===== src/rtl/bridgerx.sv =====
// Receive bridge: tracks STM-1 byte position from the frame pulse, supervises
// frame-pulse alignment and steers each byte to SOH, AU-4 pointer, VC-4 POH or TUG-3 sinks.
module bridgerx #(
  parameter int WID  = 8,
  parameter int RWID = 4,
  parameter int CWID = 7,
  parameter int SWID = 2
) (
  input  logic            clk19,
  input  logic            rst,
  input  logic            dvld,
  input  logic            fp,
  input  logic [WID-1:0]  datain,
  output logic [RWID-1:0] row,
  output logic [CWID-1:0] col,
  output logic [SWID-1:0] sts,
  output logic            stmen,
  output logic [WID-1:0]  stmdo,
  output logic            au4en,
  output logic [WID-1:0]  au4do,
  output logic            vc4en,
  output logic [WID-1:0]  vc4do,
  output logic            tug3en,
  output logic [WID-1:0]  tug3do,
  output logic            inframe,
  output logic [7:0]      fperr
);

  localparam logic [RWID-1:0] ROW_LAST = RWID'(8);
  localparam logic [CWID-1:0] COL_LAST = CWID'(89);
  localparam logic [SWID-1:0] STS_LAST = SWID'(2);

  logic [RWID-1:0] nxt_row_reg;
  logic [CWID-1:0] nxt_col_reg;
  logic [SWID-1:0] nxt_sts_reg;
  logic            synced_reg;

  logic [RWID-1:0] cur_row, inc_row;
  logic [CWID-1:0] cur_col, inc_col;
  logic [SWID-1:0] cur_sts, inc_sts;
  logic            nxt_zero;
  logic            err;

  assign nxt_zero = (nxt_row_reg == '0) && (nxt_col_reg == '0) && (nxt_sts_reg == '0);

  // A frame pulse forces the current byte to the frame origin.
  always_comb begin
    cur_row = fp ? '0 : nxt_row_reg;
    cur_col = fp ? '0 : nxt_col_reg;
    cur_sts = fp ? '0 : nxt_sts_reg;
  end

  always_comb begin
    inc_row = cur_row;
    inc_col = cur_col;
    inc_sts = cur_sts + SWID'(1);
    if (cur_sts == STS_LAST) begin
      inc_sts = '0;
      inc_col = cur_col + CWID'(1);
      if (cur_col == COL_LAST) begin
        inc_col = '0;
        inc_row = (cur_row == ROW_LAST) ? '0 : cur_row + RWID'(1);
      end
    end
  end

  // Until the first pulse after reset there is no reference, so nothing counts as an error.
  always_comb begin
    err = 1'b0;
    if (dvld && synced_reg) begin
      if (fp && !nxt_zero)
        err = 1'b1;
      else if (!fp && nxt_zero && inframe)
        err = 1'b1;
    end
  end

  always_ff @(posedge clk19 or posedge rst) begin
    if (rst) begin
      nxt_row_reg <= '0;
      nxt_col_reg <= '0;
      nxt_sts_reg <= '0;
      synced_reg  <= 1'b0;
      row         <= '0;
      col         <= '0;
      sts         <= '0;
      stmen       <= 1'b0;
      au4en       <= 1'b0;
      vc4en       <= 1'b0;
      tug3en      <= 1'b0;
      stmdo       <= '0;
      au4do       <= '0;
      vc4do       <= '0;
      tug3do      <= '0;
      inframe     <= 1'b0;
      fperr       <= '0;
    end else begin
      stmen  <= 1'b0;
      au4en  <= 1'b0;
      vc4en  <= 1'b0;
      tug3en <= 1'b0;
      if (dvld) begin
        nxt_row_reg <= inc_row;
        nxt_col_reg <= inc_col;
        nxt_sts_reg <= inc_sts;
        row         <= cur_row;
        col         <= cur_col;
        sts         <= cur_sts;
        stmdo       <= datain;
        au4do       <= datain;
        vc4do       <= datain;
        tug3do      <= datain;
        // Decode uses the alignment state held before this byte was checked.
        stmen  <= inframe && (cur_row != RWID'(3)) && (cur_col <= CWID'(2));
        au4en  <= inframe && (cur_row == RWID'(3)) && (cur_col <= CWID'(2));
        vc4en  <= inframe && (cur_col >= CWID'(3)) && (cur_col <= CWID'(5));
        tug3en <= inframe && (cur_col >= CWID'(6)) && (cur_sts == '0);
        if (fp) begin
          synced_reg <= 1'b1;
          inframe    <= synced_reg && nxt_zero;
        end else if (err) begin
          inframe <= 1'b0;
        end
        if (err && (fperr != 8'hff))
          fperr <= fperr + 8'd1;
      end
    end
  end

endmodule


===== config.mk =====
export PLATFORM = ihp-sg13g2
export DESIGN_NAME = bridgerx
export DESIGN_NICKNAME = d
export VERILOG_FILES = /design/src/rtl/bridgerx.sv
export SDC_FILE = /design/constraint.sdc
export NUM_CORES = 1
export LEC_CHECK = 0
export ABC_AREA = 1
export BUFFER_PORTS_ARGS = -buffer_cell sg13g2_buf_2
export CAP_MARGIN = 20
export CORE_UTILIZATION = 55
export CTS_CLUSTER_SIZE = 8
export DETAILED_ROUTE_END_ITERATION = 6
export GPL_TIMING_DRIVEN = 1
export PLACE_DENSITY = 0.84
export SYNTH_ARGS = -nofsm -noshare
export SYNTH_HDL_FRONTEND = slang
export SYNTH_SLANG_ARGS = --single-unit

===== constraint.sdc =====
create_clock -name clk19 -period 2.3 [get_ports clk19]
set_input_delay 0.23 -clock clk19 [delete_from_list [all_inputs] [get_ports clk19]]
set_output_delay 0.23 -clock clk19 [all_outputs]
set_load 0.1 [all_outputs]

==> run summary, run 1 <==
Crit path max fanout = 8
Layout cell share with drive strength beyond 1 = 25.6%
Pins over their fanout limit = 0
Vias/cell = 5.82
Fill cells = 403
Sinks on Clock Net = 48
Most numerous cell in the Yosys netlist = nand2_1
CTS tree = built
CTS Buffer Depth = 2
Synth top area share = 52.4%
Min-Delay Startpoint = datain[6]
Req. time, crit path = 2.41 ns
Die ar. = 15700 um2
R2R depth = 6
Overall Global Routing Usage = 7.32%
CP arrival = 1.51 ns
Power per cell area = 415 nW/um2
Final WS setup = 0.899 ns
Final hold violations = 0
Post-DP HPWL = 6540 um
Slew headroom = 88.0%
Starting Density = 57.5%
DRT Wirelength = 8080 um
Worst Setup End Kind = flop
Largest cells by area after synthesis = dfrbpq_1 (52%), nand2_1 (9.6%), buf_1 (4.7%)
Final setup TNS = 0 ns
Number of global-route vias before repair = 2092
Slew at the pin closest to its max-slew limit = 0.302 ns
R2R Path Start = fperr[0]$_DFFE_PP0P_
Hold Path Depth = 2
Top FF cell, synth = dfrbpq_1
Total chip power = 2.12 mW
Buffers on Ports = 69
Most frequent cells after synthesis = nand2_1 (59), dfrbpq_1 (48), buf_1 (29), inv_1 (29), nor2_1 (28)
Dpl ws = 0.859 ns
Fmax = 714 MHz
GP Congestion = 0.486
Flops & latches, synth = 48
Largest net degree at the start of global routing = 9
CTS root buf = buf_4
Die H = 125 um
Rows = 23
Grt ovf = 0
Slew Viols, Final = 0
Worst-skew pair later-pin latency = 0.23 ns
Die width = 125 um
Syn Nets = 308
Post-CTS setup buffers = 0
DRT Pass-1 Iters = 4
Clock slew at reported path FFs = 0.04 ns
Area Overhead vs Synth = 14.1%
Final ANT Viol Nets = 0
Ys Warns = 1
Cell variety after synth = 28
Reg2Reg Setup Slack = 0.90 ns
Post-cts sizing count = 0
Lkg Pwr = 195 nW
Post-synthesis sequential area ratio = 52.4%
RSZ-0062 raised after global routing = no
Syn Area/Cell = 15.1 um2
Post-synthesis cell count = 296
MaxCap Viol Count = 0
R2R Path End = fperr[6]$_DFFE_PP0P_
Nets = 374
DR WL/cell = 22.5 um
Worst hold path class = in2reg
Vias = 2094
Min Tclk post-route = 1.40 ns
Hold EP = tug3do[6]$_DFFE_PP0P_
Initial antenna violation count = 0
Dominant cell type by area after synthesis = dfrbpq_1
Worst setup SP type = flop
Final setup viols = 0
Regs by FF count = fperr: 8 flops, tug3do: 8 flops
Peak VDD IR = 3760 uV
Initial DRC Count = 141
Cell Area, Synth = 4480 um2
DR WL Metal4 = 200 um
# Taps = 0
Core area = 7800 um2
Htree depth = 3
Metal3 Wirelength = 3790 um
Wl on Metal2 = 4090 um
CTS buffer count = 9
DRC Markers = 0
WS Path Type = reg2reg
Status = completed
Final Cycle Share = 60.9%
Top-level I/O count = 70
Antenna Cells = 0
First-pass GRT wire length = 12900 um
Fin util = 65.5%
Clock Skew = 0.00416 ns
# hold bufs at CTS = 0
## cell type report
cell class	instances	area, um2	share of cell area, %
Sequential cell	48	2350	46.0
Multi-Input combinational cell	186	1710	33.3
Timing Repair Buffer	87	758	14.8
Inverter	30	169	3.30
Clock buffer	9	131	2.55
## metrics by stage
stage | std cells | area (um2) | hold slack [ns]
finish | 360 | 5110 | 0.190
detailed placement | 351 | 4980 | 0.286
floorplan | 296 | 4480 | 0.276
global route | 360 | 5110 | 0.163
CTS | 360 | 5110 | 0.180
global placement | 351 | 4980 | 0.284
## where the power goes
part	internal [mW]	switching, mW
clock	0.144	0.168
sequential	1.20	0.0408
combinational	0.113	0.457
total	1.46	0.666
## per-layer routing
| metal | up-vias | share of wire [%] | track usage, % |
|---|---|---|---|
| Metal4 | 0 | 2.5 | 0 |
| Metal2 | 949 | 51 | 18.7 |
| Metal5 | - | 0 | 0 |
| Metal3 | 46 | 47 | 11.5 |
| Metal1 | 1099 | - | - |
## worst max-delay path, stage by stage (launching register included)
cell      delay [ns]
dfrbpq_1        0.24
nand3_1         0.17
nor3_2          0.17
nand3b_1        0.32
nand3_1         0.24
nand2_1         0.09
nand2_1         0.05
## cell usage in the layout, fill, tap and decap left out, drive strengths merged, types with 2 or more instances in the layout
| master | netlist | layout |
|---|---|---|
| nand2b | 3 | 3 |
| a21oi | 14 | 14 |
| nand3b | 2 | 2 |
| inv | 30 | 30 |
| o21ai | 12 | 12 |
| nor2 | 34 | 34 |
| a22oi | 3 | 3 |
| nand4 | 8 | 8 |
| nor3 | 6 | 6 |
| mux2 | 9 | 9 |
| buf | 32 | 96 |
| nand2 | 62 | 62 |
| nand3 | 20 | 20 |
| nor2b | 5 | 5 |
| dfrbpq | 48 | 48 |
| xnor2 | 4 | 4 |
## cell families (layout without fill, tap and decap cells)
kind of cell | after synthesis | in the layout | synth area share (%)
AND/OR/NAND/NOR | 142 | 142 | 26.5
buffers and inverters | 62 | 126 | 9.51
flip-flops | 48 | 48 | 52.4
AO/OA/AOI/OAI | 30 | 30 | 6.27
multiplexers | 9 | 9 | 3.64
XOR/XNOR | 5 | 5 | 1.62
## how the worst max path moves through the flow
| stage | depth (start not counted) | endpoint | slack, ns | from |
|---|---|---|---|---|
| final | 6 | fperr[6]$_DFFE_PP0P_ | 0.90 | fperr[0]$_DFFE_PP0P_ |
| after global routing | 6 | fperr[6]$_DFFE_PP0P_ | 0.77 | fperr[0]$_DFFE_PP0P_ |
| after CTS | 6 | fperr[6]$_DFFE_PP0P_ | 0.92 | fperr[0]$_DFFE_PP0P_ |
| after detailed placement | 13 | nxt_row_reg[3]$_DFFE_PP0P_ | 0.86 | fp |
| after global placement | 13 | nxt_row_reg[3]$_DFFE_PP0P_ | 0.95 | fp |
| after floorplan | 7 | fperr[6]$_DFFE_PP0P_ | 0.88 | fperr[0]$_DFFE_PP0P_ |
(Power assumes the default switching activity.)
==> inputs of run 2 (changes only) <==
==> config.mk (replaced) <==
export PLATFORM = ihp-sg13g2
export DESIGN_NAME = bridgerx
export DESIGN_NICKNAME = d
export VERILOG_FILES = /design/src/rtl/bridgerx.sv
export SDC_FILE = /design/constraint.sdc
export NUM_CORES = 1
export LEC_CHECK = 0
export ABC_AREA = 0
export BUFFER_PORTS_ARGS = -buffer_cell sg13g2_buf_2
export CAP_MARGIN = 20
export CORE_UTILIZATION = 53
export CTS_CLUSTER_SIZE = 8
export DETAILED_ROUTE_END_ITERATION = 6
export GPL_TIMING_DRIVEN = 1
export PLACE_DENSITY = 0.81
export SYNTH_ARGS = -nofsm -noshare
export SYNTH_HDL_FRONTEND = slang
export SYNTH_SLANG_ARGS = --single-unit
==> constraint.sdc (replaced) <==
create_clock -name clk19 -period 1.43 [get_ports clk19]
set_input_delay 0.143 -clock clk19 [delete_from_list [all_inputs] [get_ports clk19]]
set_output_delay 0.143 -clock clk19 [all_outputs]
set_load 0.1 [all_outputs]
==> run summary, run 2 <==
Ys Warns = 1 (unchanged)
Fmax = 749 MHz (was 714 MHz)
Main combinational cell family by area after synthesis = simple AND/OR/NAND/NOR gates (unchanged)
Final Cycle Share = 93.4% (was 60.9%)
Worst setup SP type = flop (unchanged)
CTS buffer count = 9 (unchanged)
CP top delay family = simple AND/OR/NAND/NOR gates (unchanged)
Syn Nets = 262 (was 308)
Post-synthesis cell count = 250 (was 296)
Initial DRC Count = 87 (was 141)
CTS Buffer Depth = 2 (unchanged)
MaxCap Viol Count = 0 (unchanged)
DRT Pass-1 Iters = 4 (unchanged)
Area Overhead vs Synth = 16.4% (was 14.1%)
Slew at the pin closest to its max-slew limit = 0.278 ns (was 0.302 ns)
Crit-path cells = or4_1 -> nor4_2 -> mux2_2 -> nor4_1 -> xor2_1 (was nand3_1 -> nor3_2 -> nand3b_1 -> nand3_1 -> nand2_1 -> nand2_1)
Starting Density = 55.3% (was 57.5%)
Largest cells by area after synthesis = dfrbpq_1 (55%), mux2_1 (7.6%), buf_1 (5.0%) (was dfrbpq_1 (52%), nand2_1 (9.6%), buf_1 (4.7%))
Dominant cell type by area after synthesis = dfrbpq_1 (unchanged)
Antenna Cells = 0 (unchanged)
Simple-gate area share of the yosys netlist = 18.5% (was 26.5%)
CTS root buf = buf_4 (unchanged)
Post-DP HPWL = 6360 um (was 6540 um)
Fill cells = 383 (was 403)
Rows = 23 (unchanged)
Vias = 1960 (was 2094)
Flops & latches, synth = 48 (unchanged)
First-pass GRT wire length = 12700 um (was 12900 um)
Critical path's slowest cell = mux2_2 (was nand3b_1)
Final WS setup = 0.0951 ns (was 0.899 ns)
Min Tclk post-route = 1.33 ns (was 1.40 ns)
Final setup viols = 0 (unchanged)
Post-CTS setup buffers = 0 (unchanged)
Die width = 125 um (about the same)
CP bufs+invs = 0 (unchanged)
DRT Wirelength = 8040 um (was 8080 um)
Cell Area, Synth = 4310 um2 (was 4480 um2)
Regs by FF count = fperr: 8 flops, tug3do: 8 flops (unchanged)
Pins over their fanout limit = 0 (unchanged)
WS Path Type = reg2reg (unchanged)
Most numerous cell in the Yosys netlist = dfrbpq_1 (was nand2_1)
Initial antenna violation count = 0 (unchanged)
Overall Global Routing Usage = 7.30% (was 7.32%)
# Taps = 0 (unchanged)
Largest net degree at the start of global routing = 9 (unchanged)
Clock slew at reported path FFs = 0.04 ns (about the same)
Worst hold path class = in2reg (unchanged)
Top FF cell, synth = dfrbpq_1 (unchanged)
GP Congestion = 0.479 (was 0.486)
Status = completed (unchanged)
Crit. Startpoint = nxt_row_reg[0]$_DFFE_PP0P_ (was fperr[0]$_DFFE_PP0P_)
Crit path max fanout = 7 (was 8)
Syn Area/Cell = 17.3 um2 (was 15.1 um2)
R2R Path Start = nxt_row_reg[0]$_DFFE_PP0P_ (was fperr[0]$_DFFE_PP0P_)
Worst stage delay on the critical path = 0.25 ns (was 0.32 ns)
Die H = 125 um (about the same)
Final setup TNS = 0 ns (unchanged)
DR WL/cell = 25.0 um (was 22.5 um)
Final ANT Viol Nets = 0 (unchanged)
Worst-skew pair later-pin latency = 0.23 ns (about the same)
Final hold violations = 0 (unchanged)
Most frequent cells after synthesis = dfrbpq_1 (48), buf_1 (30), nand2_1 (22) (was nand2_1 (59), dfrbpq_1 (48), buf_1 (29), inv_1 (29), nor2_1 (28))
Total chip power = 3.69 mW (was 2.12 mW)
Post-cts sizing count = 0 (unchanged)
Most common cell after layout, fill and taps aside = buf_2 (unchanged)
Req. time, crit path = 1.53 ns (was 2.41 ns)
CP arrival = 1.44 ns (was 1.51 ns)
Final instance area = 5020 um2 (was 5110 um2)
Fin util = 64.4% (was 65.5%)
Core area = 7800 um2 (unchanged)
Buffers on Ports = 69 (unchanged)
Cell variety after synth = 25 (was 28)
Most frequent cells in the layout = buf_2 (69), dfrbpq_1 (48), buf_1 (24) (was buf_2 (70), nand2_1 (59), dfrbpq_1 (48))
Htree depth = 3 (unchanged)
Slew Viols, Final = 0 (unchanged)
Die ar. = 15700 um2 (about the same)
# hold bufs at CTS = 0 (unchanged)
Top-level I/O count = 70 (unchanged)
Number of global-route vias before repair = 1962 (was 2092)
Peak VDD IR = 4440 uV (was 3760 uV)
Grt ovf = 0 (unchanged)
Layout cell share with drive strength beyond 1 = 25.5% (was 25.6%)
Synth top area share = 54.5% (was 52.4%)
Min-Delay Startpoint = datain[1] (was datain[6])
Dpl ws = 0.0817 ns (was 0.859 ns)
Compound-cell area share of the yosys netlist = 10.0% (was 6.27%)
Slew headroom = 88.9% (was 88.0%)
Vias/cell = 6.11 (was 5.82)
Post-synthesis sequential area ratio = 54.5% (was 52.4%)
Nets = 335 (was 374)
RSZ-0062 raised after global routing = no (unchanged)
Dpl cell area = 4890 um2 (was 4980 um2)
Lkg Pwr = 203 nW (was 195 nW)
Power per cell area = 734 nW/um2 (was 415 nW/um2)
Worst Setup End Kind = flop (unchanged)
Sinks on Clock Net = 48 (unchanged)
CTS tree = built (unchanged)
Clock Skew = 0.00448 ns (was 0.00416 ns)
Mux contribution to synthesized area = 8.03% (was 3.64%)
Post-synthesis xor/xnor area fraction = 1.35% (was 1.62%)
DRC Markers = 0 (unchanged)
run 2: changes by cell type in the layout (fill, tap and decap cells not counted), sizes merged, moves of 6 or more:
cell,previous run,this run
buf,96,103
inv,30,17
nor2,34,7
nand2,62,22
mux2,9,19
nor4,1,7
nand3,20,11
nand4,8,1
and2,0,9
run 2: worst reg2reg max path, stage delays in order, from the launching register on:
cell      delay, ns
dfrbpq_1       0.23
or4_1          0.22
nor4_2         0.21
mux2_2         0.25
nor4_1         0.16
xor2_1         0.14
run 2: power breakdown:
part	total [mW]	internal, mW	switching, mW
Sequential	2.09	2.00	0.0942
Combinational	1.09	0.231	0.860
Clock	0.507	0.231	0.275
Total	3.69	2.46	1.23
run 2: final timing paths:
kind / cells past startpoint / to / slack [ns]
setup / recovery: 5 / fperr[4]$_DFFE_PP0P_ / 0.1
hold / removal: 2 / tug3do[1]$_DFFE_PP0P_ / 0.1
setup reg to reg: 5 / fperr[4]$_DFFE_PP0P_ / 0.1
hold reg to reg: 2 / col[1]$_DFFE_PP0P_ / 0.30
max in group asynchronous: 4 / fperr[0]$_DFFE_PP0P_ / 0.82
min in group asynchronous: 3 / tug3do[0]$_DFFE_PP0P_ / 0.33
run 2: cells by family (layout without fill, tap and decap cells):
group	Yosys count	in the layout
AO/OA/AOI/OAI	44	44
XOR/XNOR	4	4
buffers and inverters	49	120
flip-flops	48	48
multiplexers	19	19
AND/OR/NAND/NOR	86	86
run 2: area by class of cell:
cell class | count | area, um2 | share of cell area (%)
Timing Repair Buffer | 94 | 815 | 16.2
Inverter | 17 | 92.5 | 1.84
Sequential cell | 48 | 2350 | 46.8
Clock buffer | 9 | 131 | 2.60
Multi-Input combinational cell | 153 | 1630 | 32.5
run 2: through the flow:
stage,cells,hold WS (ns)
2_1_floorplan,250,0.271
3_3_place_gp,311,0.279
3_5_place_dp,311,0.285
4_1_cts,320,0.0894
5_1_grt,321,0.0735
6_report,321,0.0997
run 2: metal layers:
metal / up-vias / routed length, um / global-route usage [%]
Metal5: - / 0 / 0
Metal4: 0 / 160 / 0.122
Metal3: 36 / 3620 / 11.2
Metal2: 911 / 4250 / 18.8
Metal1: 1013 / - / -
==> inputs of run 3 (changes only) <==
--- a/config.mk
+++ b/config.mk
@@ -8,11 +8,13 @@
 export ABC_AREA = 0
 export BUFFER_PORTS_ARGS = -buffer_cell sg13g2_buf_2
 export CAP_MARGIN = 20
-export CORE_UTILIZATION = 53
+export CORE_UTILIZATION = 55
+export CTS_BUF_LIST = sg13g2_buf_8
 export CTS_CLUSTER_SIZE = 8
 export DETAILED_ROUTE_END_ITERATION = 6
 export GPL_TIMING_DRIVEN = 1
-export PLACE_DENSITY = 0.81
+export HOLD_SLACK_MARGIN = 0.08
+export PLACE_DENSITY = 0.84
 export SYNTH_ARGS = -nofsm -noshare
 export SYNTH_HDL_FRONTEND = slang
 export SYNTH_SLANG_ARGS = --single-unit
==> constraint.sdc (replaced) <==
create_clock -name clk19 -period 1.73 [get_ports clk19]
set_input_delay 0.173 -clock clk19 [delete_from_list [all_inputs] [get_ports clk19]]
set_output_delay 0.173 -clock clk19 [all_outputs]
set_load 0.1 [all_outputs]
==> run summary, run 3 (same netlist as run 2, synthesis figures left out) <==
Status = completed (unchanged)
Dpl cell area = 4860 um2 (was 4890 um2)
CP top delay family = simple AND/OR/NAND/NOR gates (unchanged)
Layout cell share with drive strength beyond 1 = 25.9% (was 25.5%)
WS Path Type = reg2reg (unchanged)
Initial DRC Count = 128 (was 87)
Clock slew at reported path FFs = 0.03 ns (was 0.04 ns)
# hold bufs at CTS = 0 (unchanged)
Fmax = 699 MHz (was 749 MHz)
Final hold violations = 0 (unchanged)
Critical path's slowest cell = or4_1 (was mux2_2)
Final instance area = 5070 um2 (was 5020 um2)
Worst stage delay on the critical path = 0.30 ns (was 0.25 ns)
DR WL Metal4 = 91 um (was 160 um)
Req. time, crit path = 1.78 ns (was 1.53 ns)
Clock Skew = 0.00308 ns (was 0.00448 ns)
Dpl ws = 0.318 ns (was 0.0817 ns)
Htree depth = 3 (unchanged)
Most common cell after layout, fill and taps aside = buf_2 (unchanged)
Worst setup SP type = flop (unchanged)
Regs by FF count = fperr: 8 flops, tug3do: 8 flops (unchanged)
Core area = 7640 um2 (was 7800 um2)
Rows = 23 (unchanged)
Peak VDD IR = 6050 uV (was 4440 uV)
Starting Density = 56.5% (was 55.3%)
DR WL/cell = 24.5 um (was 25.0 um)
Number of global-route vias before repair = 1900 (was 1962)
Power per cell area = 645 nW/um2 (was 734 nW/um2)
# Taps = 0 (unchanged)
Crit-path cells = or4_1 -> nor4_2 -> mux2_2 -> nor4_1 -> xor2_1 (unchanged)
DRT Pass-1 Iters = 4 (unchanged)
Min Tclk post-route = 1.43 ns (was 1.33 ns)
DRC Markers = 0 (unchanged)
Crit. Startpoint = nxt_col_reg[4]$_DFFE_PP0P_ (was nxt_row_reg[0]$_DFFE_PP0P_)
CTS Buffer Depth = 2 (unchanged)
Wl on Metal2 = 4320 um (was 4250 um)
Grt ovf = 0 (unchanged)
Vias = 1887 (was 1960)
Buffers on Ports = 69 (unchanged)
Reg2Reg Setup Slack = 0.30 ns (was 0.1 ns)
Pins over their fanout limit = 0 (unchanged)
Sinks on Clock Net = 48 (unchanged)
Final setup TNS = 0 ns (unchanged)
Lkg Pwr = 191 nW (was 203 nW)
Post-cts sizing count = 0 (unchanged)
Die H = 124 um (was 125 um)
Post-CTS setup buffers = 0 (unchanged)
R2R depth = 5 (unchanged)
Final Cycle Share = 82.6% (was 93.4%)
DRT Wirelength = 7780 um (was 8040 um)
Die ar. = 15300 um2 (was 15700 um2)
Crit path max fanout = 8 (was 7)
RSZ-0062 raised after global routing = no (unchanged)
Die width = 124 um (was 125 um)
GP Congestion = 0.546 (was 0.479)
CP bufs+invs = 0 (unchanged)
First-pass GRT wire length = 12400 um (was 12700 um)
Area Overhead vs Synth = 17.5% (was 16.4%)
R2R Path Start = nxt_col_reg[4]$_DFFE_PP0P_ (was nxt_row_reg[0]$_DFFE_PP0P_)
Vias/cell = 5.95 (was 6.11)
Metal3 Wirelength = 3370 um (was 3620 um)
MaxCap Viol Count = 0 (unchanged)
WP depth = 5 (unchanged)
Top-level I/O count = 70 (unchanged)
CTS root buf = buf_8 (was buf_4)
Slew Viols, Final = 0 (unchanged)
Final ANT Viol Nets = 0 (unchanged)
Overall Global Routing Usage = 7.17% (was 7.30%)
Final WS setup = 0.300 ns (was 0.0951 ns)
Post-DP HPWL = 6180 um (was 6360 um)
Worst Setup End Kind = flop (unchanged)
Slew at the pin closest to its max-slew limit = 0.248 ns (was 0.278 ns)
CTS buffer count = 9 (unchanged)
Most frequent cells in the layout = buf_2 (70), dfrbpq_1 (48), nand2_1 (22) (was buf_2 (69), dfrbpq_1 (48), buf_1 (24))
Worst-skew pair later-pin latency = 0.17 ns (was 0.23 ns)
Setup crit end = fperr[4]$_DFFE_PP0P_ (unchanged)
Worst hold path class = in2reg (unchanged)
Largest net degree at the start of global routing = 9 (unchanged)
Initial antenna violation count = 0 (unchanged)
R2R Path End = fperr[4]$_DFFE_PP0P_ (unchanged)
Slew headroom = 90.1% (was 88.9%)
Final Hold Slack = 0.192 ns (was 0.0997 ns)
CTS tree = built (unchanged)
Antenna Cells = 0 (unchanged)
Fill cells = 383 (unchanged)
Nets = 331 (was 335)
CP arrival = 1.48 ns (was 1.44 ns)
Final setup viols = 0 (unchanged)
-- run 3: changes by cell type in the layout (fill, tap and decap cells not counted) --
cell,previous run,this run
buf_1,24,20
buf_4,10,0
buf_2,69,70
buf_8,0,9
-- run 3: area by class of cell --
type                    count  area [um2]  area share [%]
multi-input cells         153        1630            32.2
flip-flops and latches     48        2350            46.4
clock buffers               9         212            4.19
inverters                  17        92.5            1.82
repair buffers             90         780            15.4
-- run 3: through the flow --
stage	total power [mW]	utilization, %	instances
floorplan	2.48	-	250
global placement	2.64	63.6	308
detailed placement	2.65	63.6	308
CTS	3.29	66.4	317
global route	3.37	66.4	317
finish	3.27	66.4	317
-- run 3: worst min path at each step --
stage	endpoint	slack (ns)	depth (start not counted)	start
global placement	col[1]$_DFFE_PP0P_	0.28	2	col[1]$_DFFE_PP0P_
finish	tug3do[2]$_DFFE_PP0P_	0.19	2	datain[2]
detailed placement	col[1]$_DFFE_PP0P_	0.29	2	col[1]$_DFFE_PP0P_
global route	tug3do[0]$_DFFE_PP0P_	0.17	2	datain[0]
CTS	tug3do[0]$_DFFE_PP0P_	0.18	2	datain[0]
floorplan	tug3en$_DFF_PP0_	0.29	1	nxt_sts_reg[0]$_DFFE_PP0P_
-- run 3: routing by layer --
metal	vias up	part of all wire [%]	track usage [%]
Metal1	1011	-	-
Metal2	850	56	19.2
Metal3	26	43	10.6
Metal4	0	1.2	0
Metal5	-	0	0
-- run 3: power by group --
| group | internal (mW) | switching (mW) |
|---|---|---|
| sequential | 1.66 | 0.0832 |
| combinational | 0.186 | 0.703 |
| clock | 0.382 | 0.257 |
